### src/rtl/card_shoe.sv
// card_shoe: 52-card shoe dealing pseudo-random undealt cards without repeats.
// A free-running 6-bit LFSR sweeps candidate indices; a used mask rejects repeats.
module card_shoe #(
  parameter logic [5:0] SEED      = 6'd1,
  parameter int         DECK_SIZE = 52
) (
  input  logic       clk,
  input  logic       reset,
  input  logic       draw,
  input  logic       shuffle,
  output logic [3:0] card_out,
  output logic [1:0] suit_out,
  output logic       card_valid,
  output logic       busy,
  output logic [5:0] cards_left,
  output logic       shoe_empty,
  output logic       reshuffled
);

  typedef enum logic [1:0] {
    S_IDLE,
    S_SEARCH,
    S_DELIVER,
    S_CLEAR
  } state_t;

  localparam logic [5:0] L_SEED = (SEED == 6'd0) ? 6'd1 : SEED;
  localparam logic [5:0] L_DECK = 6'(DECK_SIZE);

  state_t      r_state;
  state_t      w_next;
  logic [5:0]  r_lfsr;
  logic [63:0] r_used;
  logic [5:0]  r_left;
  logic        r_pend;
  logic [3:0]  r_card;
  logic [1:0]  r_suit;
  logic        r_resh;

  logic [5:0]  w_idx;
  logic        w_hit;
  logic        w_deal;
  logic        w_set_pend;
  logic [3:0]  w_rank;
  logic [1:0]  w_suit;

  assign w_idx  = r_lfsr - 6'd1;
  assign w_hit  = (w_idx < L_DECK) && !r_used[w_idx];
  assign w_rank = 4'(w_idx % 6'd13) + 4'd1;
  assign w_suit = 2'(w_idx / 6'd13);
  // An abort by shuffle takes priority over a hit in the same cycle.
  assign w_deal = (r_state == S_SEARCH) && !shuffle && w_hit;

  always_comb begin
    w_next     = r_state;
    w_set_pend = 1'b0;
    unique case (r_state)
      S_IDLE: begin
        if (shuffle) begin
          w_next = S_CLEAR;
        end else if (draw) begin
          if (r_left == 6'd0) begin
            w_next     = S_CLEAR;
            w_set_pend = 1'b1;
          end else begin
            w_next = S_SEARCH;
          end
        end
      end
      S_SEARCH: begin
        if (shuffle) begin
          w_next = S_CLEAR;
        end else if (w_hit) begin
          w_next = S_DELIVER;
        end
      end
      S_DELIVER: w_next = S_IDLE;
      S_CLEAR:   w_next = r_pend ? S_SEARCH : S_IDLE;
      default:   w_next = S_IDLE;
    endcase
  end

  always_ff @(posedge clk) begin
    if (reset) begin
      r_state <= S_IDLE;
      r_lfsr  <= L_SEED;
      r_used  <= '0;
      r_left  <= L_DECK;
      r_pend  <= 1'b0;
      r_card  <= 4'd0;
      r_suit  <= 2'd0;
      r_resh  <= 1'b0;
    end else begin
      r_state <= w_next;
      r_lfsr  <= {r_lfsr[4:0], r_lfsr[5] ^ r_lfsr[4]};
      r_resh  <= (r_state == S_CLEAR);
      if (r_state == S_CLEAR) begin
        r_used <= '0;
        r_left <= L_DECK;
        r_pend <= 1'b0;
      end else begin
        if (w_set_pend) begin
          r_pend <= 1'b1;
        end
        if (w_deal) begin
          r_used[w_idx] <= 1'b1;
          r_left        <= r_left - 6'd1;
          r_card        <= w_rank;
          r_suit        <= w_suit;
        end
      end
    end
  end

  assign card_out   = r_card;
  assign suit_out   = r_suit;
  assign card_valid = (r_state == S_DELIVER);
  assign busy       = (r_state != S_IDLE);
  assign cards_left = r_left;
  assign shoe_empty = (r_left == 6'd0);
  assign reshuffled = r_resh;

endmodule

### config.mk
export PLATFORM = ihp-sg13g2
export DESIGN_NAME = card_shoe
export DESIGN_NICKNAME = d
export VERILOG_FILES = /design/src/rtl/card_shoe.sv
export SDC_FILE = /design/constraint.sdc
export NUM_CORES = 1
export LEC_CHECK = 0
export ABC_AREA = 1
export BUFFER_PORTS_ARGS = -buffer_cell sg13g2_buf_2
export CORE_MARGIN = 20
export CORE_UTILIZATION = 54
export DETAILED_ROUTE_END_ITERATION = 10
export PLACE_DENSITY = 0.81
export SLEW_MARGIN = 20
export SYNTH_ARGS = -nofsm -noshare
export SYNTH_HDL_FRONTEND = slang
export SYNTH_SLANG_ARGS = --single-unit
### constraint.sdc
create_clock -name clk -period 1.65 [get_ports clk]
set_input_delay 0.0825 -clock clk [delete_from_list [all_inputs] [get_ports clk]]
set_output_delay 0.0825 -clock clk [all_outputs]
set_load 0.05 [all_outputs]
==> flow_summary.ini, run 1 <==
[clocking]
clock_path_buffers = 2
cts_root_buf = buf_4
worstSkewPairLatency_ps = 340
htree_num_levels = 4
cts.clk_slew.worst_paths_ps = 40
cts.sinks = 78
cts_buffers = 17
cts_tree = done

[pwr]
leakagePower_uw = 0.253
powerDensity_mw_per_mm2 = 457
vdd_drop_max_uv = 5150

[drt]
drc = 0
avgRoutedWirePerCell_um = 24.7
ant_nets = 0
vias = 4173
via_per_inst = 6.00
dr.pass1.iters = 5
wl_um = 17100
drt_iter0_markers = 408

[synthesis]
syn_area_per_cell_sq_um = 15.3
netlist_top_cells_area = dfrbpq_1 54%, a21oi_1 8.7%, nand3_1 6.9%, inv_1 5.2%, nor2_1 4.7%
yosys.area.top_type = dfrbpq_1
ys.flop_type = dfrbpq_1
synth-seq-cells = 78
ys_warn_count = 1
synth_cell_types = 30
postSynthCellCount = 466
ys_seq_area_frac = 0.536
synth_top_area_share = 0.536
netlist_area_sq_mm = 0.00712

[placed_design]
dpl_cell_area_sq_mm = 0.00851
gp_congestion = 0.482
dpl.hpwl_um = 10800
io_buffer_count = 19

[min_path]
min_from = r_used[11]
hold_path_class = flip-flop to flip-flop

[worst_setup_path]
end_kind = flip-flop
cp.required_ps = 1820
cp-startpoint = r_lfsr[0]
critPathLaunchType = flip-flop
path_max_fanout = 7
critPathKind = flip-flop to flip-flop
reg2reg_from = r_lfsr[0]
crit_arrival_ps = 2230

[status]
violations = fanout limit, setup timing
status = finished, violations left

[final_layout]
final_area_sq_mm = 0.00969
antenna_cells = 0
fillCellCount = 484
multiInputGateArea_sq_mm = 0.00293
mostFrequentLayoutCell = buf_1
layout_common_cells = 97 x buf_1, 78 x tiehi, 76 x dfrbpq_1
regArea_sq_mm = 0.00382
drive_above_1_share = 0.227
area_delta_synth_final_pct = 36.1
fin_nets = 699

[global_routing]
overflow = 0
antenna_found_initial = 0
grt_max_degree = 17
grt_util_all_layers = 0.0873
grt_pass1_vias = 3775
grt_pass1_wl_um = 23800

[die]
die_area_sq_mm = 0.0240
n_tap_cell = 0
io_pins = 20
num_rows = 29
die_w_um = 155
coreArea_sq_mm = 0.0125
start_util = 0.569
die_h_um = 155

[sta]
fmax_mhz = 485
hold_violations = 0
slew_headroom = 0.853
fin_crit_ps = 2060
fin_ws_ps = -413
finClkSkew_ps = 4.60
slew_violations = 0
fanout_violations = 1
post-route-period-util = 1.25
tightest_slew_ps = 368
rsz0062_at_grt = true
finalSetupViolCount = 65
hold_slack_ps = 283

[run]
cap_violations = 0
## cell usage after synthesis (7+ instances only)
cell type  instances
a21oi_1           68
a22oi_1           21
buf_1             10
dfrbpq_1          78
inv_1             68
nand2_1           36
nand2_2            8
nand3_1           54
nor2_1            46
nor2_2             7
o21ai_1           13
## through the flow
stage / setup slack [ps] / util / std cells / power [uW] / setup TNS, ps
2_1_floorplan: 4.83 / - / 543 / 2900 / 0
3_3_place_gp: -208 / 0.680 / 641 / 3060 / -7650
3_5_place_dp: -225 / 0.680 / 641 / 3080 / -9830
4_1_cts: -139 / 0.743 / 681 / 4340 / -5310
5_1_grt: -522 / 0.774 / 695 / 4560 / -21240
6_report: -413 / 0.774 / 695 / 4430 / -15510
## timing repair
action | 4_1_cts | 5_1_grt
resized for setup | 45 | 42
hold buffers | 3 | 0
hold endpoints to repair | 5 | 0
endpoints found under the setup margin | 64 | 65
setup buffers | 19 | 17
pin swaps | 24 | 27
## final timing paths
check	endpoint	slack, ps	depth (start not counted)
worst max register to register	card_out[0]	-410	15
worst min-delay path	r_used[11]	280	2
worst max-delay path	card_out[0]	-410	15
worst min register to register	r_used[11]	280	2
## critical path: stages, from the launching register on
cell,delay [ps]
dfrbpq_2,200
nor2_2,150
nor2_2,80
nor2_2,160
buf_2,150
buf_1,80
buf_1,70
a22oi_1,80
a221oi_1,200
nand2_2,100
nor2_2,90
buf_8,120
inv_8,40
nor2_1,90
a21oi_1,80
a221oi_1,220
## cell families (layout without fill, tap and decap cells)
logic type,count (synthesis),after routing,synth area share
AOI/OAI and AO/OA,109,109,0.149
xor gates and xnor gates,2,2,0.00408
buffers and inverters,93,245,0.0866
DFF,78,78,0.536
other,1,78,0.00102
and+or+nand+nor,183,183,0.222
## layout make-up
cell class,count,area share
Clock inverter,2,0.00112
Clock buffer,17,0.0404
Timing Repair Buffer,151,0.157
Tie cell,78,0.0584
Sequential cell,78,0.395
Inverter,75,0.0462
Multi-Input combinational cell,294,0.302
## power by group
group / internal [uW] / switching, uW
combinational: 225 / 358
clock: 734 / 508
sequential: 2590 / 16.1
## registers in the layout, indices dropped and copies added (netlist names)
name / count
card_out: 4
cards_left: 6
r_lfsr: 6
r_pend: 1
r_state: 2
r_used: 56
reshuffled: 1
suit_out: 2
## metal layers
layer | GRT usage | vias to the layer above | share of wire | wire length, um
Metal5 | 0 | - | 0.0019 | 32
Metal4 | 0.00134 | 2 | 0.12 | 2130
Metal3 | 0.124 | 306 | 0.38 | 6440
Metal2 | 0.238 | 1872 | 0.50 | 8530
Metal1 | - | 1993 | - | -
(Power assumes the default switching activity.)
==> inputs of run 2 (changes only) <==
- CELL_PAD_IN_SITES_DETAIL_PLACEMENT: unset -> 2
- CELL_PAD_IN_SITES_GLOBAL_PLACEMENT: unset -> 2
- CORE_UTILIZATION: 54 -> 36
- PLACE_DENSITY: 0.81 -> 0.8
- RECOVER_POWER: unset -> 50
==> run 2 against run 1 <==
  * The run still ends with fanout limit, setup timing unresolved
  * Power grew 24%
  * Cell count grew 4.2%
  * Clock skew grew 18 ps
  * Sequential share of layout area shrank 2.8 points
  * Utilization shrank 23 points
  * Non-clock buffer count grew 29
  * Combinational power grew 23%
  * Clock power grew 74%
  * First-iteration DRC count shrank 2.7%
  * Worst hold slack lost 220 ps
  * Critical path type unchanged
  * Critical endpoint is now r_used[4]
==> flow_summary.ini, run 2 (synthesis results as in run 1) <==
[placed_design]
dpl.hpwl_um = 14500
gp_congestion = 0.477
pre_cts_slack_ps = -307
io_buffer_count = 19

[clocking]
worstSkewPairLatency_ps = 310
cts_buffers = 17
cts.clk_slew.worst_paths_ps = 30
cts_root_buf = buf_8
cts.sinks = 78
htree_num_levels = 4
clock_path_buffers = 2
cts_tree = done

[status]
status = finished, violations left
violations = fanout limit, setup timing

[pwr]
vdd_drop_max_uv = 14300
powerDensity_mw_per_mm2 = 525
leakagePower_uw = 0.599

[drt]
drc = 0
wl_metal4_um = 2360
avgRoutedWirePerCell_um = 38.3
drt_iter0_markers = 397
wl_metal2_um = 15400
dr.pass1.iters = 4
ant_nets = 0
via_per_inst = 6.41
wl_um = 27700
dr_wl_metal3_um = 9940
vias = 4644

[min_path]
min_path_cells = 3
min_from = reset
whs_endpoint = cards_left[4]
hold_path_class = input port to flip-flop

[run]
cap_violations = 0

[die]
start_util = 0.373
n_tap_cell = 0
die_h_um = 181
coreArea_sq_mm = 0.0191
die_area_sq_mm = 0.0326
io_pins = 20
num_rows = 36
die_w_um = 181

[final_layout]
regMostFlops = r_used
antenna_cells = 0
largest_reg_flops = 56
mostFrequentLayoutCell = buf_1
fin_util = 0.547
area_delta_synth_final_pct = 46.6
fin_nets = 728
layout_common_cells = 108 x buf_1, 78 x tiehi, 76 x dfrbpq_1
drive_above_1_share = 0.265

[sta]
tightest_slew_ps = 460
hold_violations = 0
fmax_mhz = 429
rsz0062_at_grt = true
slew_violations = 0
finClkSkew_ps = 22.9
slew_headroom = 0.817
fanout_violations = 1
setup_tns_ps = -37570
post-route-period-util = 1.41
fin_crit_ps = 2330
finalSetupViolCount = 66
fin_ws_ps = -680

[worst_setup_path]
cp-startpoint = r_lfsr[0]
reg2reg_from = r_lfsr[0]
path_max_fanout = 8
crit_arrival_ps = 2500
rrSetupSlack_ps = -680
rr_worst_depth = 19
cp.required_ps = 1820
critPathKind = flip-flop to flip-flop
r2r-end = r_used[4]
critPathLaunchType = flip-flop
end_kind = flip-flop

[global_routing]
grt_max_degree = 17
overflow = 0
antenna_found_initial = 0
grt_pass1_vias = 4635
grt_pass1_wl_um = 37300
grt_util_all_layers = 0.105
[run 2: cell count changes in the layout (fill, tap and decap cells not counted), sizes merged]
cell | before | now
buf | 165 | 195
dlygate4sd3 | 3 | 2
[run 2: critical path, cell delays in order (launching register included)]
cell and delay [ps]:
dfrbpq_2 200, nor2_2 110, buf_1 100, nand3_1 140, buf_4 140, nand2_1 50, nand2_2 90, nor2b_2 130
inv_2 70, buf_2 100, nor2_2 40, a221oi_1 190, nand2_2 120, nor2_2 110, buf_8 120, buf_2 100
buf_16 90, buf_16 70, nand3_1 100, a21oi_1 120
[run 2: how the worst max path moves through the flow]
stage	to
floorplan	cards_left[4]
CTS	cards_left[4]
global placement	r_used[13]
detailed placement	r_used[12]
finish	r_used[4]
global route	card_out[2]
[run 2: layer usage]
metal / track usage / part of all wire / up-vias
Metal3: 0.140 / 0.36 / 232
Metal2: 0.288 / 0.56 / 2362
Metal1: - / - / 2050
Metal4: 0.00943 / 0.085 / 0
Metal5: 0 / 0 / -
[run 2: area by class of cell]
| class | instances | area [sq um] |
|---|---|---|
| Clock buffer | 17 | 749 |
| Clock inverter | 2 | 10.9 |
| Fill cell | 1190 | 8630 |
| Inverter | 75 | 474 |
| Multi-Input combinational cell | 294 | 2980 |
| Sequential cell | 78 | 3820 |
| Tie cell | 78 | 566 |
| Timing Repair Buffer | 180 | 1830 |
[run 2: timing repair]
action / 4_1_cts / 5_1_grt
hold buffers: 2 / 0
setup buffers: 37 / 25
pin swaps: 28 / 38
endpoints found under the hold margin: 4 / 0
resized for setup: 65 / 61
cloned: 0 / 0
setup endpoints to repair: 66 / 66
[run 2: where the power goes]
group | internal [uW] | total [uW] | switching (uW)
clock | 1460 | 2160 | 700
combinational | 270 | 718 | 448
sequential | 2590 | 2610 | 19.1
[run 2: stage by stage]
stage / instance area [sq um] / power (uW) / cells / hold WS (ps)
global route: 10400 / 5640 / 724 / 71.9
finish: 10400 / 5490 / 724 / 58.2
global placement: 8600 / 3090 / 650 / 242
CTS: 10000 / 5330 / 707 / 11.7
floorplan: 7680 / 2900 / 543 / 141
detailed placement: 8600 / 3110 / 650 / 246
==> inputs of run 3 (changes only) <==
- CORE_UTILIZATION: 36 -> 43
- CTS_BUF_LIST: unset -> sg13g2_buf_16
- PLACE_DENSITY: 0.8 -> 0.9
- clock period: 1.65 -> 3 ns (I/O delays scaled with it)
==> run 3 against run 2 <==
  * The flow finishes with violations (fanout limit)
  * Sequential power down 45%
  * Die area fell by 13%
  * Power down 48%
  * Critical endpoint is now r_used[1]
==> flow_summary.ini, run 3 (synthesis results as in run 1) <==
[drt]
dr_wl_metal3_um = 7300
vias = 3630
drc = 0
via_per_inst = 6.13
ant_nets = 0
dr.pass1.iters = 4
wl_um = 18500
wl_metal2_um = 10400
drt_iter0_markers = 124
wl_metal4_um = 701
avgRoutedWirePerCell_um = 31.2

[final_layout]
drive_above_1_share = 0.0693
layout_common_cells = 78 x dfrbpq_1, 78 x tiehi, 72 x inv_1
regMostFlops = r_used
multiInputGateArea_sq_mm = 0.00266
area_delta_synth_final_pct = 20.8
regArea_sq_mm = 0.00382
fin_nets = 596
fillCellCount = 1014
largest_reg_flops = 56
fin_util = 0.538
antenna_cells = 0
final_area_sq_mm = 0.00860

[sta]
tightest_slew_ps = 722
finClkSkew_ps = 3.69
slew_violations = 0
finalSetupViolCount = 0
fmax_mhz = 384
setup_tns_ps = 0
post-route-period-util = 0.869
rsz0062_at_grt = false
fin_crit_ps = 2610
hold_slack_ps = 139
fanout_violations = 1
hold_violations = 0
slew_headroom = 0.712

[pwr]
power.internal_uw = 2300
netSwitchingFraction = 0.191
vdd_drop_max_uv = 4690
power.switching_uw = 541
pwr-share-comb = 0.076
powerDensity_mw_per_mm2 = 330
leakagePower_uw = 0.489
clkPwrFrac = 0.417
seq_power_share = 0.506

[worst_setup_path]
rrSetupSlack_ps = 390
r2r-end = r_used[1]
cp.required_ps = 3090
cpPeakStageDelay_ps = 370
slowest_stage = nor3_1
worst_path_dominant_cell_family = simple AND/OR/NAND/NOR gates
crit_arrival_ps = 2700
end_kind = flip-flop
critPathKind = flip-flop to flip-flop
reg2reg_from = r_lfsr[0]
rr_worst_depth = 15
critPathLaunchType = flip-flop
crit_buf_inv = 4
path_max_fanout = 8
worstPathCellList = nor2_2, nand3_1, nand2_1, inv_1, nor3_1, nand3_1, nand2_1, a221oi_1, nand2_2, nor2_2, buf_1, buf_1, buf_1, nand3_1, a21oi_1

[global_routing]
overflow = 0
grt_util_all_layers = 0.0913
grt_pass1_vias = 3964
grt_pass1_wl_um = 29000
grt_max_degree = 17
antenna_found_initial = 0

[status]
status = finished, violations left
violations = fanout limit

[placed_design]
dpl_cell_area_sq_mm = 0.00788
io_buffer_count = 19
dpl.hpwl_um = 12800
gp_congestion = 0.475

[clocking]
hold_buffers = 0
cts.sinks = 78
worstSkewPairLatency_ps = 210
cts_setup_buffers = 0
cts.repair.resized = 0
clock_path_buffers = 2
htree_num_levels = 4
cts_tree = done
cts_root_buf = buf_16
cts_buffers = 17
cts.clk_slew.worst_paths_ps = 30

[die]
start_util = 0.446
num_rows = 33
n_tap_cell = 0
die_w_um = 169
die_area_sq_mm = 0.0285
die_h_um = 169
io_pins = 20
coreArea_sq_mm = 0.0160

[min_path]
hold_path_class = input port to flip-flop
min_path_cells = 3
whs_endpoint = r_pend
min_from = draw

[run]
cap_violations = 0
==> run 3: cell types whose count changed in the layout (fill, tap and decap cells not counted), sizes merged <==
cell         before  now
buf             195   65
dlygate4sd3       2    0
==> run 3: layer usage <==
layer	vias up	GRT usage	share of wire
Metal1	1788	-	-
Metal2	1758	0.245	0.57
Metal3	81	0.130	0.40
Metal4	3	0.00514	0.038
Metal5	-	0	0.0013
==> run 3: worst max path at each step <==
stage	from	end	slack, ps	depth (start not counted)
CTS	r_lfsr[1]	r_used[1]	430	15
floorplan	r_lfsr[0]	cards_left[4]	1350	16
global route	r_lfsr[0]	r_used[11]	160	15
detailed placement	r_lfsr[0]	r_used[1]	560	15
finish	r_lfsr[0]	r_used[1]	390	15
global placement	r_lfsr[2]	r_used[38]	700	14
==> run 3: cell type report <==
| type | count | share of cell area |
|---|---|---|
| clock inverters | 2 | 0.00127 |
| repair buffers | 48 | 0.0409 |
| multi-input cells | 294 | 0.310 |
| clock buffers | 17 | 0.0896 |
| flip-flops and latches | 78 | 0.444 |
| tie cells | 78 | 0.0658 |
| inverters | 75 | 0.0485 |
==> run 3: worst register-to-register path, stage delays in order, from the launching register on <==
cell      delay (ps)
dfrbpq_1         220
nor2_2           170
nand3_1          230
nand2_1          210
inv_1            160
nor3_1           370
nand3_1          170
nand2_1           80
a221oi_1          60
nand2_2           70
nor2_2            40
buf_1            150
buf_1            190
buf_1            190
nand3_1           80
a21oi_1           80
==> run 3: metrics by stage <==
stage,power (uW),worst slack (ps),cells
after floorplan,1600,1350,543
after global routing,2910,163,592
after detailed placement,1660,562,573
after CTS,2850,426,592
after global placement,1650,695,573
final,2840,393,592
==> run 3: power groups by stage <==
| stage | combinational (uW) | sequential (uW) | clock [uW] |
|---|---|---|---|
| after global routing | 239 | 1440 | 1230 |
| after detailed placement | 211 | 1450 | 0 |
| after global placement | 204 | 1450 | 0 |
| final | 216 | 1440 | 1180 |
| after CTS | 217 | 1440 | 1190 |
| after floorplan | 134 | 1460 | 0 |
